This design was run with modified .lib files in place of the original ASAP7 PDK's. Gate delays, capacitances and power were changed (see the excerpt below), so these are not the results of the original ASAP7. The PDK's .lef, .gds and wire RC files are unchanged.

<file path="src/rtl/conv_layer_ctrl_gen.sv">
// conv_layer_ctrl_gen: walks oy, ox, group, ky, kx for one conv layer, issuing activation/weight
// read addresses and latency-aligned accumulator-clear / output-write strobes.
module conv_layer_ctrl_gen #(
  parameter int IN_W       = 32,
  parameter int IN_H       = 32,
  parameter int K          = 3,
  parameter int STRIDE     = 1,
  parameter int CIN_GROUPS = 1,
  parameter int PIPE_LAT   = 3,
  parameter int ADDR_W     = 10,
  parameter int WADDR_W    = 4,
  parameter int OADDR_W    = 10
) (
  input  logic               clk,
  input  logic               rst,
  input  logic               start,
  input  logic               stall,
  output logic               busy,
  output logic               done,
  output logic [ADDR_W-1:0]  in_addr,
  output logic [WADDR_W-1:0] w_addr,
  output logic               rd_valid,
  output logic               acc_clr,
  output logic               out_we,
  output logic [OADDR_W-1:0] out_addr
);
  localparam int OUT_W = (IN_W - K) / STRIDE + 1;
  localparam int OUT_H = (IN_H - K) / STRIDE + 1;
  localparam int KW = $clog2(K + 1);
  localparam int GW = $clog2(CIN_GROUPS + 1);
  localparam int XW = $clog2(OUT_W + 1);
  localparam int YW = $clog2(OUT_H + 1);
  localparam int LW = $clog2(PIPE_LAT + 1);
  localparam logic [KW-1:0] K_M1 = KW'(K - 1);
  localparam logic [GW-1:0] G_M1 = GW'(CIN_GROUPS - 1);
  localparam logic [XW-1:0] X_M1 = XW'(OUT_W - 1);
  localparam logic [YW-1:0] Y_M1 = YW'(OUT_H - 1);
  localparam logic [LW-1:0] L_M1 = LW'(PIPE_LAT - 1);
  localparam logic [ADDR_W-1:0] A_ROW   = ADDR_W'(IN_W);
  localparam logic [ADDR_W-1:0] A_PLANE = ADDR_W'(IN_W * IN_H);
  localparam logic [ADDR_W-1:0] A_STEP  = ADDR_W'(STRIDE);
  localparam logic [ADDR_W-1:0] A_OROW  = ADDR_W'(STRIDE * IN_W);

  typedef enum logic [1:0] {IDLE, RUN, DRAIN, DONE} state_t;
  state_t state, state_d;

  logic [KW-1:0] kx, ky;
  logic [GW-1:0] g;
  logic [XW-1:0] ox;
  logic [YW-1:0] oy;
  logic [ADDR_W-1:0] row0, pix_base, grp_base, row_base;
  logic [ADDR_W-1:0] nxt_row, nxt_grp, nxt_pix, nxt_row0;
  logic [OADDR_W-1:0] pix;
  logic [LW-1:0] drain_cnt;
  logic [PIPE_LAT-1:0] dl_clr, dl_we;
  logic [PIPE_LAT-1:0][OADDR_W-1:0] dl_addr;
  logic first, last_g, last_tap, live, drain_end;

  assign first     = kx == '0 && ky == '0 && g == '0;
  assign last_g    = kx == K_M1 && ky == K_M1 && g == G_M1;
  assign last_tap  = last_g && ox == X_M1 && oy == Y_M1;
  assign live      = state == RUN;
  assign drain_end = drain_cnt == L_M1;
  assign nxt_row   = row_base + A_ROW;
  assign nxt_grp   = grp_base + A_PLANE;
  assign nxt_pix   = pix_base + A_STEP;
  assign nxt_row0  = row0 + A_OROW;
  assign acc_clr   = dl_clr[PIPE_LAT-1];
  assign out_we    = dl_we[PIPE_LAT-1];
  assign out_addr  = dl_addr[PIPE_LAT-1];

  always_ff @(posedge clk or negedge rst)
    if (!rst) state <= IDLE;
    else state <= state_d;

  always_comb begin
    state_d = state;
    if (!stall)
      unique case (state)
        IDLE:    state_d = start ? RUN : IDLE;
        RUN:     state_d = last_tap ? DRAIN : RUN;
        DRAIN:   state_d = drain_end ? DONE : DRAIN;
        default: state_d = IDLE;
      endcase
  end

  // Address registers track the tap currently presented; bases step by adds only.
  always_ff @(posedge clk or negedge rst)
    if (!rst) begin
      busy <= 1'b0;
      done <= 1'b0;
      rd_valid <= 1'b0;
      in_addr <= '0;
      w_addr <= '0;
      {kx, ky, g, ox, oy, pix, drain_cnt} <= '0;
      {row0, pix_base, grp_base, row_base} <= '0;
      dl_clr <= '0;
      dl_we <= '0;
      dl_addr <= '0;
    end else begin
      busy <= state_d == RUN || state_d == DRAIN;
      done <= state_d == DONE;
      rd_valid <= !stall && state_d == RUN;
      if (!stall) begin
        dl_clr[0] <= live && first;
        dl_we[0] <= live && last_g;
        dl_addr[0] <= pix;
        for (int i = 1; i < PIPE_LAT; i++) begin
          dl_clr[i] <= dl_clr[i-1];
          dl_we[i] <= dl_we[i-1];
          dl_addr[i] <= dl_addr[i-1];
        end
        drain_cnt <= state == DRAIN ? drain_cnt + LW'(1) : '0;
        if (state == IDLE) begin
          in_addr <= '0;
          w_addr <= '0;
          {kx, ky, g, ox, oy, pix} <= '0;
          {row0, pix_base, grp_base, row_base} <= '0;
        end else if (live && !last_tap) begin
          w_addr <= last_g ? '0 : w_addr + WADDR_W'(1);
          kx <= kx == K_M1 ? '0 : kx + KW'(1);
          if (kx != K_M1) in_addr <= in_addr + ADDR_W'(1);
          else if (ky != K_M1) begin
            ky <= ky + KW'(1);
            row_base <= nxt_row;
            in_addr <= nxt_row;
          end else if (g != G_M1) begin
            ky <= '0;
            g <= g + GW'(1);
            {grp_base, row_base, in_addr} <= {3{nxt_grp}};
          end else begin
            ky <= '0;
            g <= '0;
            pix <= pix + OADDR_W'(1);
            if (ox != X_M1) begin
              ox <= ox + XW'(1);
              {pix_base, grp_base, row_base, in_addr} <= {4{nxt_pix}};
            end else begin
              ox <= '0;
              oy <= oy + YW'(1);
              {row0, pix_base, grp_base, row_base, in_addr} <= {5{nxt_row0}};
            end
          end
        end
      end
    end
endmodule

</file>
<file path="config.mk">
export PLATFORM = asap7
export DESIGN_NAME = conv_layer_ctrl_gen
export DESIGN_NICKNAME = d
export VERILOG_FILES = /design/src/rtl/conv_layer_ctrl_gen.sv
export SDC_FILE = /design/constraint.sdc
export NUM_CORES = 1
export LEC_CHECK = 0
export ABC_AREA = 1
export BUFFER_PORTS_ARGS = -buffer_cell BUFx2_ASAP7_75t_R
export CAP_MARGIN = 30
export CELL_PAD_IN_SITES_DETAIL_PLACEMENT = 1
export CELL_PAD_IN_SITES_GLOBAL_PLACEMENT = 2
export CORE_MARGIN = 1.2
export CORE_UTILIZATION = 45
export CORNER = TC
export CTS_CLUSTER_SIZE = 24
export DETAILED_ROUTE_END_ITERATION = 8
export GPL_TIMING_DRIVEN = 0
export PLACE_DENSITY = 0.95
export SKIP_LAST_GASP = 1
export SLEW_MARGIN = 10
export SYNTH_ARGS = -nofsm -noshare
export SYNTH_HDL_FRONTEND = slang
export SYNTH_SLANG_ARGS = --single-unit
export TC_NLDM_LIB_FILES = /design/modified/asap7sc7p5t_AO_RVT_TT_nldm_211120.lib /design/modified/asap7sc7p5t_INVBUF_RVT_TT_nldm_220122.lib /design/modified/asap7sc7p5t_OA_RVT_TT_nldm_211120.lib /design/modified/asap7sc7p5t_SIMPLE_RVT_TT_nldm_211120.lib /design/modified/asap7sc7p5t_SEQ_RVT_TT_nldm_220123.lib
export TNS_END_PERCENT = 20
</file>
<file path="constraint.sdc">
# times in ps, capacitances in fF
create_clock -name clk -period 700 [get_ports clk]
set_clock_uncertainty 5 [all_clocks]
set_input_delay 140 -clock clk [delete_from_list [all_inputs] [get_ports clk]]
set_output_delay 140 -clock clk [all_outputs]
set_load 2 [all_outputs]
</file>
<file path="asap7_excerpts/config.mk">
# Excerpt of asap7/config.mk
# The design's config.mk overrides what is set with ?=.
export DONT_USE_CELLS          = *x1p*_ASAP7* *xp*_ASAP7*
export DONT_USE_CELLS          += SDF* ICG*
export IO_PLACER_H             ?= M4
export IO_PLACER_V             ?= M5
export MIN_ROUTING_LAYER       ?= M2
export MIN_CLK_ROUTING_LAYER   ?= M4
export MAX_ROUTING_LAYER       ?= M7
</file>
<file path="asap7_excerpts/tech.lef">
# Excerpt of asap7/lef/asap7_tech_1x_201209.lef
LAYER M1
  TYPE ROUTING ;
  DIRECTION VERTICAL ;
  PITCH 0.036 ;
  WIDTH 0.018 ;
END M1
LAYER M2
  TYPE ROUTING ;
  DIRECTION HORIZONTAL ;
  WIDTH 0.018 ;
  PITCH 0.045 0.036 ;
END M2
LAYER M3
  TYPE ROUTING ;
  DIRECTION VERTICAL ;
  PITCH 0.036 ;
  WIDTH 0.018 ;
END M3
LAYER M4
  TYPE ROUTING ;
  DIRECTION HORIZONTAL ;
  PITCH 0.048 ;
  WIDTH 0.024 ;
END M4
LAYER M5
  TYPE ROUTING ;
  DIRECTION VERTICAL ;
  PITCH 0.048 ;
  WIDTH 0.024 ;
END M5
LAYER M6
  TYPE ROUTING ;
  DIRECTION HORIZONTAL ;
  PITCH 0.064 ;
  WIDTH 0.032 ;
END M6
LAYER M7
  TYPE ROUTING ;
  DIRECTION VERTICAL ;
  PITCH 0.064 ;
  WIDTH 0.032 ;
  TYPE ROUTING ;
  DIRECTION VERTICAL ;
END M7
# Excerpt of asap7/lef/asap7sc7p5t_28_R_1x_220121a.lef
SITE asap7sc7p5t
  CLASS CORE ;
  SIZE 0.054 BY 0.270 ;
END asap7sc7p5t
</file>
<file path="asap7_excerpts/setRC.tcl">
# Excerpt of asap7/setRC.tcl
# Resistance in kohm and capacitance in fF, per um of wire. Final timing uses extracted values instead.
set_layer_rc -layer M2 -resistance 4.62311E-02 -capacitance 1.84542E-01
set_layer_rc -layer M3 -resistance 3.63251E-02 -capacitance 1.53955E-01
set_layer_rc -layer M4 -resistance 2.03083E-02 -capacitance 1.89434E-01
set_layer_rc -layer M5 -resistance 1.93005E-02 -capacitance 1.71593E-01
set_layer_rc -layer M6 -resistance 1.18619E-02 -capacitance 1.76146E-01
set_layer_rc -layer M7 -resistance 1.25311E-02 -capacitance 1.47030E-01
set_wire_rc -signal -resistance 3.23151E-02 -capacitance 1.73323E-01
set_wire_rc -clock -resistance 5.13971E-02 -capacitance 1.44549E-01
</file>
<file path="asap7_excerpts/modified/cells.lib">
/* Modified .lib (not the original ASAP7 values) */
/* An excerpt, not the whole library; the values are the modified ones that the flow read. Cells:
   for some kinds of gate, the type with the most total area after synthesis of run 1. It also
   covers part of the worst setup path after layout of run 1. Some of that path's arcs have their
   delay table, with only the index points near the path's slews and loads. Further tables are
   examples, with their first few index points only. All files have the units and conditions of the
   first. Everything else is left out. */
/* /design/modified/asap7sc7p5t_AO_RVT_TT_nldm_211120.lib (modified) */
library (asap7sc7p5t_AO_RVT_TT_nldm_211120) {
  delay_model : table_lookup;
  capacitive_load_unit (1,ff);
  leakage_power_unit : "1pW";
  time_unit : "1ps";
  voltage_unit : "1V";
  input_threshold_pct_fall : 50;
  input_threshold_pct_rise : 50;
  nom_voltage : 0.7;
  output_threshold_pct_fall : 50;
  output_threshold_pct_rise : 50;
  slew_lower_threshold_pct_fall : 10;
  slew_lower_threshold_pct_rise : 10;
  slew_upper_threshold_pct_fall : 90;
  slew_upper_threshold_pct_rise : 90;
  lu_table_template (delay_template_7x7_x1) {
    variable_1 : input_net_transition;
    variable_2 : total_output_net_capacitance;
  }
  cell (AO21x1_ASAP7_75t_R) {
    area : 0.08748;
    leakage_power () {
      value : 105.56;
    }
    pin (Y) {
      direction : output;
      function : "(A1 * A2) + (B)";
      max_capacitance : 46.08;
      timing () {
        related_pin : "A1";
        timing_sense : positive_unate;
        timing_type : combinational;
        cell_rise (delay_template_7x7_x1) {
          index_1 ("5, 10");
          index_2 ("0.72, 1.44, 2.88");
          values ( \
            "24.0648, 28.788, 37.3708", \
            "25.6638, 30.3848, 38.9596" \
          );
        }
      }
    }
    pin (A1) {
      direction : input;
      capacitance : 0.45594;
    }
    pin (A2) {
      direction : input;
      capacitance : 0.467416;
    }
    pin (B) {
      direction : input;
      capacitance : 0.468004;
    }
  }
}
/* /design/modified/asap7sc7p5t_INVBUF_RVT_TT_nldm_220122.lib (modified) */
library (asap7sc7p5t_INVBUF_RVT_TT_nldm_211120) {
  lu_table_template (delay_template_7x7_x1) {
    variable_1 : input_net_transition;
    variable_2 : total_output_net_capacitance;
  }
  cell (BUFx2_ASAP7_75t_R) {
    area : 0.0729;
    leakage_power () {
      value : 98.2267;
    }
    pin (Y) {
      direction : output;
      function : "A";
      max_capacitance : 92.16;
    }
    pin (A) {
      direction : input;
      capacitance : 0.534279;
    }
  }
  cell (BUFx6f_ASAP7_75t_R) {
    area : 0.1458;
    pin (Y) {
      direction : output;
      function : "A";
      max_capacitance : 184.32;
      timing () {
        related_pin : "A";
        timing_sense : positive_unate;
        timing_type : combinational;
        cell_fall (delay_template_7x7_x1) {
          index_1 ("40, 80, 160");
          index_2 ("5.76, 11.52, 23.04");
          values ( \
            "36.7069, 41.5412, 49.9243", \
            "47.2605, 52.2966, 60.8968", \
            "61.5737, 67.0802, 76.0698" \
          );
        }
      }
    }
    pin (A) {
      direction : input;
      capacitance : 1.20287;
    }
  }
  cell (INVx1_ASAP7_75t_R) {
    area : 0.04374;
    leakage_power () {
      value : 55.7631;
    }
    pin (Y) {
      direction : output;
      function : "!A";
      max_capacitance : 46.08;
    }
    pin (A) {
      direction : input;
      capacitance : 0.51454;
    }
  }
  cell (INVx2_ASAP7_75t_R) {
    area : 0.05832;
    pin (Y) {
      direction : output;
      function : "!A";
      max_capacitance : 92.16;
      timing () {
        related_pin : "A";
        timing_sense : negative_unate;
        timing_type : combinational;
        cell_rise (delay_template_7x7_x1) {
          index_1 ("20, 40, 80");
          index_2 ("1.44, 2.88");
          values ( \
            "17.2703, 23.118", \
            "23.1955, 31.3303", \
            "31.2388, 42.4985" \
          );
        }
      }
    }
    pin (A) {
      direction : input;
      capacitance : 0.990032;
    }
  }
}
/* /design/modified/asap7sc7p5t_OA_RVT_TT_nldm_211120.lib (modified) */
library (asap7sc7p5t_OA_RVT_TT_nldm_211120) {
  lu_table_template (delay_template_7x7_x1) {
    variable_1 : input_net_transition;
    variable_2 : total_output_net_capacitance;
  }
  power_lut_template (power_template_7x7_x1) {
    variable_1 : input_transition_time;
    variable_2 : total_output_net_capacitance;
  }
  cell (OAI21x1_ASAP7_75t_R) {
    area : 0.11664;
    leakage_power () {
      value : 93.857;
    }
    pin (Y) {
      direction : output;
      function : "(!A1 * !A2) + (!B)";
      max_capacitance : 46.08;
      timing () {
        related_pin : "A2";
        timing_sense : negative_unate;
        timing_type : combinational;
        cell_rise (delay_template_7x7_x1) {
          index_1 ("20, 40, 80");
          index_2 ("0.72, 1.44, 2.88, 5.76, 11.52");
          values ( \
            "13.8751, 16.8645, 22.399, 33.3692, 55.1785", \
            "17.4155, 20.9837, 27.3501, 38.6069, 60.5967", \
            "22.4473, 26.8033, 34.8127, 48.1224, 71.1434" \
          );
        }
      }
      internal_power () {
        related_pin : "B";
        when : "(!A1 * A2)";
        rise_power (power_template_7x7_x1) {
          index_1 ("5, 10, 20");
          index_2 ("0.72, 1.44");
          values ( \
            "0.377418, 0.381471", \
            "0.366424, 0.373766", \
            "0.361647, 0.363793" \
          );
        }
      }
    }
    pin (A1) {
      direction : input;
      capacitance : 0.867672;
    }
    pin (A2) {
      direction : input;
      capacitance : 0.742948;
    }
    pin (B) {
      direction : input;
      capacitance : 0.975538;
    }
  }
}
/* /design/modified/asap7sc7p5t_SIMPLE_RVT_TT_nldm_211120.lib (modified) */
library (asap7sc7p5t_SIMPLE_RVT_TT_nldm_211120) {
  lu_table_template (delay_template_7x7_x1) {
    variable_1 : input_net_transition;
    variable_2 : total_output_net_capacitance;
  }
  power_lut_template (power_template_7x7_x1) {
    variable_1 : input_transition_time;
    variable_2 : total_output_net_capacitance;
  }
  cell (AND2x2_ASAP7_75t_R) {
    area : 0.08748;
    leakage_power () {
      value : 205.207;
    }
    pin (Y) {
      direction : output;
      function : "(A * B)";
      max_capacitance : 92.16;
      timing () {
        related_pin : "A";
        timing_sense : positive_unate;
        timing_type : combinational;
        cell_rise (delay_template_7x7_x1) {
          index_1 ("5, 10, 20");
          index_2 ("1.44, 2.88");
          values ( \
            "23.1535, 27.423", \
            "24.5967, 28.8534", \
            "27.3474, 31.5967" \
          );
        }
      }
    }
    pin (A) {
      direction : input;
      capacitance : 0.449493;
    }
    pin (B) {
      direction : input;
      capacitance : 0.489479;
    }
  }
  cell (NAND2x1_ASAP7_75t_R) {
    area : 0.08748;
    leakage_power () {
      value : 114.957;
    }
    pin (Y) {
      direction : output;
      function : "(!A) + (!B)";
      max_capacitance : 46.08;
    }
    pin (A) {
      direction : input;
      capacitance : 0.762441;
    }
    pin (B) {
      direction : input;
      capacitance : 0.762555;
    }
  }
  cell (NAND2x2_ASAP7_75t_R) {
    area : 0.1458;
    pin (Y) {
      direction : output;
      function : "(!A) + (!B)";
      max_capacitance : 92.16;
      timing () {
        related_pin : "B";
        timing_sense : negative_unate;
        timing_type : combinational;
        cell_fall (delay_template_7x7_x1) {
          index_1 ("40, 80, 160");
          index_2 ("5.76, 11.52, 23.04");
          values ( \
            "26.8387, 37.8669, 56.88", \
            "34.6504, 49.8213, 72.3298", \
            "44.5112, 65.1193, 95.4612" \
          );
        }
      }
    }
    pin (A) {
      direction : input;
      capacitance : 1.47998;
    }
    pin (B) {
      direction : input;
      capacitance : 1.57043;
    }
  }
  cell (NOR2x1_ASAP7_75t_R) {
    area : 0.08748;
    leakage_power () {
      value : 109.144;
    }
    pin (Y) {
      direction : output;
      function : "(!A * !B)";
      max_capacitance : 46.08;
      internal_power () {
        related_pin : "B";
        rise_power (power_template_7x7_x1) {
          index_1 ("5, 10, 20");
          index_2 ("0.72, 1.44, 2.88");
          values ( \
            "0.228081, 0.232551, 0.235763", \
            "0.22085, 0.227728, 0.229636", \
            "0.215885, 0.21955, 0.223622" \
          );
        }
      }
    }
    pin (A) {
      direction : input;
      capacitance : 0.931265;
    }
    pin (B) {
      direction : input;
      capacitance : 0.945977;
    }
  }
  cell (NOR3x2_ASAP7_75t_R) {
    area : 0.2916;
    pin (Y) {
      direction : output;
      function : "(!A * !B * !C)";
      max_capacitance : 92.16;
      timing () {
        related_pin : "A";
        timing_sense : negative_unate;
        timing_type : combinational;
        cell_fall (delay_template_7x7_x1) {
          index_1 ("40, 80, 160");
          index_2 ("5.76, 11.52, 23.04");
          values ( \
            "27.9257, 37.9333, 56.8102", \
            "36.9405, 50.3461, 71.2372", \
            "50.0055, 68.4342, 95.9335" \
          );
        }
      }
    }
    pin (A) {
      direction : input;
      capacitance : 2.47645;
    }
    pin (B) {
      direction : input;
      capacitance : 2.42185;
    }
    pin (C) {
      direction : input;
      capacitance : 2.23412;
    }
  }
  cell (OR3x1_ASAP7_75t_R) {
    area : 0.08748;
    leakage_power () {
      value : 75.0777;
    }
    pin (Y) {
      direction : output;
      function : "(A) + (B) + (C)";
      max_capacitance : 46.08;
      timing () {
        related_pin : "A";
        timing_sense : positive_unate;
        timing_type : combinational;
        cell_rise (delay_template_7x7_x1) {
          index_1 ("5, 10, 20");
          index_2 ("0.72, 1.44");
          values ( \
            "13.8369, 17.0196", \
            "15.5796, 18.7563", \
            "18.5696, 21.754" \
          );
        }
      }
    }
    pin (A) {
      direction : input;
      capacitance : 0.473207;
    }
    pin (B) {
      direction : input;
      capacitance : 0.44245;
    }
    pin (C) {
      direction : input;
      capacitance : 0.442678;
    }
  }
  cell (TIEHIx1_ASAP7_75t_R) {
    area : 0.04374;
    leakage_power () {
      value : 1.20126;
    }
    pin (H) {
      direction : output;
      function : "1";
    }
  }
  cell (XOR2x2_ASAP7_75t_R) {
    area : 0.16038;
    leakage_power () {
      value : 256.046;
    }
    pin (Y) {
      direction : output;
      function : "(A * !B) + (!A * B)";
      max_capacitance : 92.16;
      timing () {
        related_pin : "A";
        timing_sense : positive_unate;
        timing_type : combinational;
        when : "!B";
        cell_rise (delay_template_7x7_x1) {
          index_1 ("5, 10, 20");
          index_2 ("1.44, 2.88");
          values ( \
            "32.0283, 37.4601", \
            "33.7055, 39.1337", \
            "36.8155, 42.2183" \
          );
        }
      }
    }
    pin (A) {
      direction : input;
      capacitance : 0.755086;
    }
    pin (B) {
      direction : input;
      capacitance : 0.797065;
    }
  }
}
/* /design/modified/asap7sc7p5t_SEQ_RVT_TT_nldm_220123.lib (modified) */
library (asap7sc7p5t_SEQ_RVT_TT_nldm_220123) {
  lu_table_template (delay_template_7x7) {
    variable_1 : input_net_transition;
    variable_2 : total_output_net_capacitance;
  }
  power_lut_template (passive_power_template_7x1) {
    variable_1 : input_transition_time;
  }
  cell (DFFASRHQNx1_ASAP7_75t_R) {
    area : 0.37908;
    leakage_power () {
      value : 300.097;
    }
    pin (QN) {
      direction : output;
      function : "IQN";
      max_capacitance : 46.08;
      timing () {
        related_pin : "CLK";
        timing_sense : non_unate;
        timing_type : rising_edge;
        cell_fall (delay_template_7x7) {
          index_1 ("10, 20, 40");
          index_2 ("2.88, 5.76");
          values ( \
            "101.35, 121.091", \
            "106.29, 126.034", \
            "114.622, 134.372" \
          );
        }
      }
    }
    pin (CLK) {
      direction : input;
      capacitance : 0.388835;
      internal_power () {
        when : "(!D * !RESETN * !SETN * !QN)";
        rise_power (passive_power_template_7x1) {
          index_1 ("5, 10");
          values ( \
            "0.299056, 0.295801" \
          );
        }
      }
    }
    pin (D) {
      direction : input;
      capacitance : 0.47181;
    }
    pin (RESETN) {
      direction : input;
      capacitance : 0.621424;
    }
    pin (SETN) {
      direction : input;
      capacitance : 0.906738;
    }
    ff (IQN,IQNN) {
      clear : "!SETN";
      clocked_on : "CLK";
      next_state : "!D";
      preset : "!RESETN";
    }
  }
}
</file>
Results with the modified .lib:
# ---- The excerpt's cells in the synthesized netlist of run 1
# cell n total_area_um2
set synth_cells_by_type {}
lappend synth_cells_by_type {DFFASRHQNx1 106 40.182}
lappend synth_cells_by_type {OAI21x1 92 10.731}
lappend synth_cells_by_type {NOR2x1 88 7.698}
lappend synth_cells_by_type {NAND2x1 70 6.124}
lappend synth_cells_by_type {AO21x1 61 5.336}
lappend synth_cells_by_type {INVx1 106 4.636}
lappend synth_cells_by_type {BUFx2 30 2.187}
lappend synth_cells_by_type {AND2x2 21 1.837}
lappend synth_cells_by_type {XOR2x2 10 1.604}
lappend synth_cells_by_type {OR3x1 10 0.875}
lappend synth_cells_by_type {NAND2x2 3 0.437}
lappend synth_cells_by_type {NOR3x2 1 0.292}
lappend synth_cells_by_type {INVx2 4 0.233}
lappend synth_cells_by_type {BUFx6f 1 0.146}
lappend synth_cells_by_type {TIEHIx1 1 0.044}
lappend synth_cells_by_type {{other types (12)} 54 7.115}
lappend synth_cells_by_type {total 658 89.477}

# ---- Worst setup path after layout of run 1, arc by arc
# Loads are pin plus wire capacitance. Wire resistance can move a delay away from a plain table lookup.
dict set report layout_launch {
  path_kind {register to register}
  launch_clk_at_ps 82.3
}
# cell pins edges input_wire_delay_ps input_transition_ps load_fF arc_delay_ps
set layout_arcs {}
lappend layout_arcs {DFFASRHQNx1 CLK->QN rise->fall 0.0 34.0 4.80 125.0}
lappend layout_arcs {INVx2 A->Y fall->rise 0.5 78.4 1.04 27.8}
lappend layout_arcs {NOR2x1 B->Y rise->fall 0.1 31.8 2.58 22.3}
lappend layout_arcs {NAND3x2 A->Y fall->rise 0.1 37.0 12.33 48.8}
lappend layout_arcs {NOR3x2 A->Y rise->fall 3.9 83.1 5.91 37.4}
lappend layout_arcs {OAI21x1 A2->Y fall->rise 0.9 41.3 6.02 39.7}
lappend layout_arcs {NAND2x2 B->Y rise->fall 0.6 65.3 12.63 46.0}
lappend layout_arcs {INVx8 A->Y fall->rise 3.6 68.2 10.69 37.4}
lappend layout_arcs {NAND2x2 B->Y rise->fall 1.6 48.1 7.08 30.5}
lappend layout_arcs {BUFx6f A->Y fall->fall 1.8 40.6 10.01 39.9}
lappend layout_arcs {OAI21x1 A2->Y fall->rise 1.3 22.8 0.60 13.9}
dict set report layout_path_end {
  arrival_time_ps 565.4
  t_required_ps 753.0
  slack_ps 187.6
}

Results with the modified .lib:
==> metrics, run 1 <==
status finished clean; global-route wire length before repair 2853 um; RSZ-0062 raised after global routing false; Max-Cap Viols 0; ANT cells 0; Final ANT Viol Nets 0; CTS Sinks 106; worst min path class in -> async; pin count of the biggest net entering global routing 42; Final Util 52.78%; Final Hold Vio Count 0; Via density 6.349; remaining global-route overflow 0; worst slew pin tran 140.4 ps; DRC 0; routed length on M2 655 um; drt total wl 1696 um; GP Congestion 0.5656; DR WL M3 932 um; fmax 1952 MHz; die area 272.3 um^2; Pre-antenna DRT Iters 3; cell with the largest stage delay on the worst path DFFASRHQNx1; setup repair bufs after CTS 0; CP arrival 565 ps; Ys Warns 1; critical path class reg -> reg; Root Buffer BUFx4; Syn Inst Count 658; sequential element share of the synthesized area 44.91%; CTS hold repair buffers 0; ratio of cells with drive above 1 in the final layout 16.73%; area of placed instances 100.0 um^2; number of global-route vias before repair 5906; setup tns final 0 ps; Yosys reg bits 106; filler cell count 1376; IO buf count 32; crit path capture type register; Largest delay share family, worst path simple AND/OR/NAND/NOR gates; area growth from synthesis to layout 14.03%; CP bufs+invs 3; gr usage total 8.027%; routed wl M4 79 um; Peak VDD IR 1.356 mV; vias 5809; CTS tree built; crit-path max FO 10; Critical Path RT 753 ps; CP cell instances INVx2 > NOR2x1 > NAND3x2 > NOR3x2 > OAI21x1 > NAND2x2 > INVx8 > NAND2x2 > BUFx6f > OAI21x1; TritonCTS Buffers 9; clk slew on worst S/H paths 35 ps; startpoint types register; Die Y-Extent 16.50 um; pwr dens 4853 mW/mm^2; post-route cell area 102.0 um^2; num ports 33; hpwl dp 1297 um; Final setup viols 0; top_reg_cell synth DFFASRHQNx1; mapped cell area 89.48 um^2; Worst-Skew Late Latency 84 ps; slowest stage delay, CP 125 ps; max-slew violations 0; H-tree depth 3; placed insts 899; Period Utilization, post-route 73.20%; slew margin rel. 56.13%; leakage 68.68 nW; share of synthesized registers carrying an async set or reset 100.0%; Routed WL per cell 1.854 um; Initial Util 46.28%; Core ar. 193.3 um^2; Rows 51; final net count 812; die width 16.50 um; synthesized area per cell 0.1360 um^2; Power Total 0.0004952 W; Clock Path Buffers 2; Final Instance Count excl. Fillers 915; First DRT Iteration DRCs 91; Post-CTS Resized 0; post-synthesis cell type count 27; crit path time final 512.4 ps
[power breakdown]
part           total, W  leakage [nW]  internal, W  switching (W)
Sequential     0.000210          16.2     0.000181      0.0000285
Clock          0.000101          1.97    0.0000455      0.0000558
Combinational  0.000184          50.5    0.0000784       0.000106
Total          0.000495          68.7     0.000305       0.000190
[cell usage in the layout (no fill, tap or decap)]
master	instances
NOR3x1	6
BUFx8	1
INVx6	1
AND2x4	1
OAI21x1	92
INVx4	1
XOR2x2	10
OR4x1	2
AND2x2	21
NOR3x2	1
BUFx6f	3
NAND3x2	1
BUFx3	1
INVx3	1
BUFx16f	3
DFFASRHQNx1	106
INVx1	106
AO32x1	2
INVx2	4
TIEHIx1	106
OA21x2	12
AND3x1	3
INVx8	1
NOR2x1	88
OR3x1	10
AOI21x1	5
AO21x1	61
NAND3x1	4
OAI22x1	16
BUFx4	10
NAND2x2	3
NAND2x1	70
BUFx2	61
[registers in the layout, indices dropped and copies added, names as in the netlist]
register   flops
dl_we          3
done           1
pix_base      10
in_addr       10
out_addr      10
drain_cnt      2
busy           1
oy             5
w_addr         4
ox             5
rd_valid       1
row_base      10
dl_clr         3
ky             2
state          2
pix           10
row0           5
dl_addr       20
kx             2
[kinds of logic (layout without fill, tap and decap cells)]
kind of cell / count (synthesis) / count (layout) / share of synthesized area [%]
AOI/OAI and AO/OA: 188 / 188 / 22.85
xor gates and xnor gates: 10 / 10 / 1.792
buffers and inverters: 143 / 193 / 8.310
DFF: 106 / 106 / 44.91
other: 1 / 106 / 0.04888
and+or+nand+nor: 210 / 210 / 22.10
[metrics by stage]
stage / setup slack [ps] / hold WS [ps]
floorplan: 261.6 / 67.33
global placement: 193.5 / 69.26
detailed placement: 187.4 / 70.92
CTS: 188.4 / 51.73
global route: 165.8 / 48.73
finish: 187.6 / 52.81
[layout make-up]
| class | instances | area [um^2] | share of cell area (%) |
|---|---|---|---|
| Timing Repair Buffer | 34 | 3.003 | 2.944 |
| Tie cell | 106 | 4.636 | 4.544 |
| Multi-Input combinational cell | 408 | 41.82 | 40.98 |
| Buffer | 32 | 2.420 | 2.372 |
| Tap cell | 102 | 2.974 | 2.915 |
| Clock inverter | 3 | 0.2770 | 0.2715 |
| Sequential cell | 106 | 40.18 | 39.38 |
| Clock buffer | 13 | 1.706 | 1.672 |
| Inverter | 111 | 5.016 | 4.916 |
[worst reg2reg max path: stages, from the launching register on]
cell and delay (ps):
DFFASRHQNx1 125, INVx2 28, NOR2x1 22, NAND3x2 49
NOR3x2 41, OAI21x1 41, NAND2x2 47, INVx8 41
NAND2x2 32, BUFx6f 42, OAI21x1 15
[routing by layer]
metal | global-route usage [%] | vias up | share of wire [%]
M1 | - | 2262 | -
M4 | 1.401 | 30 | 4.7
M3 | 18.01 | 187 | 55
M5 | 1.639 | 0 | 1.7
M2 | 17.68 | 3330 | 39
M7 | 0 | - | 0
M6 | 0 | 0 | 0
[synthesized netlist by cell type (2+ instances only)]
master	n	share of area [%]
AND2x2	21	2.1
OR4x1	2	0.23
OAI22x1	16	2.6
AOI21x1	5	0.65
INVx1	106	5.2
OAI21x1	92	12
NOR2x1	88	8.6
OA21x2	12	1.4
DFFASRHQNx1	106	45
AO21x1	61	6.0
OR3x1	10	0.98
INVx2	4	0.26
AND3x1	3	0.29
AO32x1	2	0.26
NAND3x1	4	0.72
NAND2x2	3	0.49
BUFx2	30	2.4
NAND2x1	70	6.8
NOR3x1	6	1.1
XOR2x2	10	1.8
[final timing paths]
| check | startpoint | end | slack [ps] | cells past startpoint |
|---|---|---|---|---|
| hold reg to reg | row_base[0] | row_base[0] | 69 | 1 |
| max in group asynchronous | rst | row_base[2] | 523 | 2 |
| setup reg to reg | ox[1] | pix_base[4] | 188 | 10 |
| min in group clk | row_base[0] | row_base[0] | 69 | 1 |
| hold / removal | rst | out_addr[8] | 53 | 1 |
| setup / recovery | ox[1] | pix_base[4] | 188 | 10 |
No activity file was read; power rests on OpenSTA's default activity.
==> run 2: changes to the inputs <==
- CORE_UTILIZATION: 45 -> 38
- PLACE_DENSITY: 0.95 -> 0.86
- clock period: 700 -> 440 ps (I/O delays scaled with it)
Results with the modified .lib:
==> metrics, run 2 (same netlist as run 1, synthesis figures left out) <==
Multi-input gate area 41.93 um^2 (was 41.82 um^2); pwr dens 7824 mW/mm^2 (was 4853 mW/mm^2); die width 17.74 um (was 16.50 um); Final ANT Viol Nets 0 (unchanged); Hold Slack 7.563 ps (was 52.81 ps); Biggest register dl_addr (unchanged); crit-path max FO 10 (unchanged); H-tree depth 3 (unchanged); crit path capture type register (unchanged); global-route wire length before repair 2958 um (was 2853 um); Pre-antenna DRT Iters 4 (was 3); Period Utilization, post-route 97.64% (was 73.20%); Root Buffer BUFx4 (unchanged); area growth from synthesis to layout 16.28% (was 14.03%); post-route cell area 104.0 um^2 (was 102.0 um^2); IO buf count 32 (unchanged); die area 314.9 um^2 (was 272.3 um^2); worst min path class in -> async (unchanged); reg-to-reg setup timing slack 10 ps (was 188 ps); Rows 56 (was 51); placed insts 909 (was 899); DP Worst Slack -72.07 ps (was 187.4 ps); ratio of cells with drive above 1 in the final layout 18.86% (was 16.73%); Max-Cap Viols 0 (unchanged); slew margin rel. 56.84% (was 56.13%); drt total wl 1793 um (was 1696 um); Seq. cell area 40.18 um^2 (unchanged); GP Congestion 0.5291 (was 0.5656); Peak VDD IR 2.103 mV (was 1.356 mV); max-slew violations 0 (unchanged); First DRT Iteration DRCs 117 (was 91); commonest cells after routing, fill and taps aside 106 x DFFASRHQNx1, 106 x TIEHIx1, 102 x INVx1 (was 106 x INVx1, 106 x DFFASRHQNx1, 106 x TIEHIx1); CP arrival 483 ps (was 565 ps); gr usage total 7.133% (was 8.027%); pin count of the biggest net entering global routing 47 (was 42); ANT cells 0 (unchanged); fin worst setup slack 10.36 ps (was 187.6 ps); Final Instance Count excl. Fillers 939 (was 915); worst reg2reg path startpoint ky[0] (was ox[1]); clk slew on worst S/H paths 37 ps (was 35 ps); leakage 70.96 nW (was 68.68 nW); status finished clean (unchanged); Largest register FFs 20 (unchanged); Worst-Skew Late Latency 86 ps (was 84 ps); Core ar. 231.1 um^2 (was 193.3 um^2); Clock Path Buffers 2 (unchanged); crit path time final 429.6 ps (was 512.4 ps); Final Hold Vio Count 0 (unchanged); r2r worst-path depth 10 (unchanged); remaining global-route overflow 0 (unchanged); hpwl dp 1333 um (was 1297 um); CTS Sinks 106 (unchanged); fmax 2328 MHz (was 1952 MHz); Final setup viols 0 (unchanged); Initial Util 38.72% (was 46.28%); Via density 6.308 (was 6.349); num ports 33 (unchanged); final net count 826 (was 812); DRC 0 (unchanged); RSZ-0062 raised after global routing true (was false); TritonCTS Buffers 9 (unchanged); area of placed instances 100.5 um^2 (was 100.0 um^2); Critical Path RT 494 ps (was 753 ps); number of global-route vias before repair 5903 (was 5906); CTS tree built (unchanged); Routed WL per cell 1.909 um (was 1.854 um); Die Y-Extent 17.74 um (was 16.50 um); critical path class reg -> reg (unchanged); worst slew pin tran 138.1 ps (was 140.4 ps); startpoint types register (unchanged); filler cell count 1509 (was 1376); R2R Path End row0[9] (was pix_base[4]); vias 5923 (was 5809)
run 2: worst max path at each step:
stage	startpoint	endpoint	slack [ps]	depth (start not counted)
6_report	ky[0]	row0[9]	10	10
3_3_place_gp	ox[1]	row0[9]	-65	10
5_1_grt	kx[0]	row0[9]	-7	10
3_5_place_dp	ox[1]	pix_base[3]	-72	10
4_1_cts	state[0]	oy[3]	-0.8	8
2_1_floorplan	ox[1]	row0[9]	2	10
run 2: power by group:
group / internal [W] / switching, W
clock: 0.0000808 / 0.0000900
combinational: 0.000134 / 0.000179
sequential: 0.000288 / 0.0000425
total: 0.000503 / 0.000311
run 2: through the flow:
step           total power (W)  setup TNS, ps  utilization (%)
5_1_grt              0.0008505         -53.90            45.03
3_3_place_gp         0.0006310          -1540            43.13
4_1_cts              0.0008205        -0.8409            45.00
6_report             0.0008141              0            45.03
2_1_floorplan        0.0005746              0                -
3_5_place_dp         0.0006407          -1805            43.48
run 2: what timing repair did:
action                                  CTS  global route
setup buffers                            13             0
endpoints found under the hold margin    18             0
resized for setup                         6             4
hold buffers                              1             0
pin swaps                                 4             0
endpoints found under the setup margin   48            19
run 2: worst max-delay path, cell delays in order, from the launching register on:
cell,delay (ps)
DFFASRHQNx1,90
BUFx3,40
AND2x2,41
NAND2x2,23
NOR3x2,30
OAI21x1,39
NAND2x2,31
INVx8,21
NAND2x2,22
BUFx6f,39
OAI21x1,14
run 2: cell type report:
cell class	instances	share of cell area (%)
clock inverter	3	0.2382
tie	106	4.456
sequential	106	38.62
buffer	32	2.368
timing repair buffer	48	4.162
tap	112	3.139
inverter	111	4.905
multi-input combinational	408	40.30
clock buffer	13	1.808
run 2: per-layer routing:
metal	wire length, um	vias to the layer above	GRT usage (%)	share of wire (%)
M5	29	0	1.620	1.6
M7	0	-	0	0
M4	74	31	1.210	4.1
M3	979	165	15.86	55
M2	710	3437	15.73	40
M1	-	2290	-	-
M6	0	0	0	0
==> run 3: changes to the inputs <==
- clock period: 440 -> 353 ps (I/O delays scaled with it)
Results with the modified .lib:
==> metrics, run 3 (same netlist as run 1, synthesis figures left out) <==
status finished, violations left (was finished clean); failing checks negative setup slack; Final Hold Vio Count 0 (unchanged); CTS tree built (unchanged); Final Util 46.83% (was 45.03%); Final setup viols 63 (was 0); r2r worst-path depth 9 (was 10); hpwl dp 1342 um (was 1333 um); CP arrival 438 ps (was 483 ps); DR WL M3 1045 um (was 979 um); Critical Path RT 409 ps (was 494 ps); drt total wl 1875 um (was 1793 um); Worst-Skew Late Latency 86 ps (about the same); num ports 33 (unchanged); Core ar. 231.1 um^2 (unchanged); crit-path max FO 5 (was 10); TritonCTS Buffers 9 (unchanged); fin worst setup slack -29.04 ps (was 10.36 ps); worst slew pin tran 118.4 ps (was 138.1 ps); pwr dens 9892 mW/mm^2 (was 7824 mW/mm^2); Die Y-Extent 17.74 um (unchanged); crit path capture type register (unchanged); IO buf count 32 (unchanged); slew margin rel. 62.99% (was 56.84%); Largest register FFs 20 (unchanged); pin count of the biggest net entering global routing 48 (was 47); ANT cells 0 (unchanged); startpoint types register (unchanged); First DRT Iteration DRCs 89 (was 117); R2R Path End pix_base[3] (was row0[9]); global-route wire length before repair 3057 um (was 2958 um); Root Buffer BUFx4 (unchanged); post-route cell area 108.2 um^2 (was 104.0 um^2); commonest cells after routing, fill and taps aside 106 x DFFASRHQNx1, 106 x TIEHIx1, 99 x INVx1 (was 106 x DFFASRHQNx1, 106 x TIEHIx1, 102 x INVx1); gr usage total 7.382% (was 7.133%); Period Utilization, post-route 108.2% (was 97.64%); die width 17.74 um (unchanged); Max-Cap Viols 0 (unchanged); Initial Util 38.72% (unchanged); leakage 76.63 nW (was 70.96 nW); critical path class reg -> reg (unchanged); area of placed instances 100.5 um^2 (unchanged); H-tree depth 3 (unchanged); fmax 2618 MHz (was 2328 MHz); number of global-route vias before repair 6134 (was 5903); Routed WL per cell 1.931 um (was 1.909 um); clk slew on worst S/H paths 35 ps (was 37 ps); worst min path class in -> async (unchanged); Peak VDD IR 2.571 mV (was 2.103 mV); area growth from synthesis to layout 20.94% (was 16.28%); die area 314.9 um^2 (unchanged); setup tns final -1067 ps (was 0 ps); Final ANT Viol Nets 0 (unchanged); routed length on M2 705 um (was 710 um); worst reg2reg path startpoint oy[2] (was ky[0]); remaining global-route overflow 0 (unchanged); CTS Sinks 106 (unchanged); GP Congestion 0.5337 (was 0.5291); RSZ-0062 raised after global routing true (unchanged); final net count 858 (was 826); reg-to-reg setup timing slack -29 ps (was 10 ps); max-slew violations 0 (unchanged); routed wl M4 95 um (was 74 um); Biggest register dl_addr (unchanged); ratio of cells with drive above 1 in the final layout 23.05% (was 18.86%); Clock Path Buffers 2 (unchanged); DRC 0 (unchanged); Pre-antenna DRT Iters 4 (unchanged); Rows 56 (unchanged); crit path time final 382.0 ps (was 429.6 ps); Via density 6.295 (was 6.308); vias 6112 (was 5923)
-- run 3: changes by cell type in the layout (fill, tap and decap cells not counted), moves of 2 or more --
cell,before,now
AND2x2,21,19
AND2x4,1,3
BUFx2,61,58
BUFx3,14,42
BUFx6f,2,7
BUFx8,1,3
INVx1,102,99
NAND2x1,69,63
NAND2x2,4,10
-- run 3: critical path, stage by stage (launching register included) --
cell and delay, ps:
DFFASRHQNx1 114, NOR2x1 31, NAND3x2 33, NOR3x2 23, OAI21x1 27, NAND2x2 30
INVx8 21, NAND2x2 21, BUFx6f 35, OAI21x1 13
-- run 3: report_power, final --
group          switching (W)  internal, W  total, W
clock               0.000112     0.000111  0.000223
sequential         0.0000472     0.000359  0.000407
combinational       0.000243     0.000198  0.000441
total               0.000402     0.000668   0.00107
-- run 3: layout make-up --
cell class	instances	area, um^2
fill	1500	122.9
tap	112	3.266
inverter	111	5.293
multi-input combinational	408	42.53
timing repair buffer	80	7.465
clock buffer	14	2.085
sequential	106	40.18
tie	106	4.636
buffer	32	2.552
clock inverter	2	0.2041
-- run 3: timing repair --
action	in CTS	in global routing
hold buffers	2	0
pin swaps	13	5
setup buffers	35	7
gates resized for setup	39	7
cloned	2	0
hold endpoints to repair	19	0
setup endpoints to repair	71	74
-- run 3: routing by layer --
layer	track usage [%]	vias up	part of all wire (%)
M1	-	2353	-
M2	15.77	3529	38
M3	16.84	197	56
M4	1.308	29	5.1
M5	1.620	2	1.5
M6	0	2	0
M7	0	-	0
-- run 3: worst max-delay path by stage --
stage	slack, ps	from	end	depth (start not counted)
floorplan	-85	ox[1]	row0[9]	10
global placement	-152	ox[1]	row0[9]	10
detailed placement	-158	ox[1]	pix_base[3]	10
CTS	-28	oy[1]	pix_base[2]	10
global route	-46	oy[1]	pix_base[2]	10
finish	-29	oy[2]	pix_base[3]	9
-- run 3: metrics by stage --
step | worst slack (ps) | hold slack [ps] | power [W] | cells
after global placement | -151.8 | 69.25 | 0.0007864 | 907
after floorplan | -85.40 | 34.49 | 0.0007161 | 763
final | -29.04 | 11.92 | 0.001070 | 971
after global routing | -45.91 | 5.689 | 0.001116 | 971
after detailed placement | -157.9 | 69.93 | 0.0008000 | 909
after CTS | -28.49 | 11.11 | 0.001069 | 964
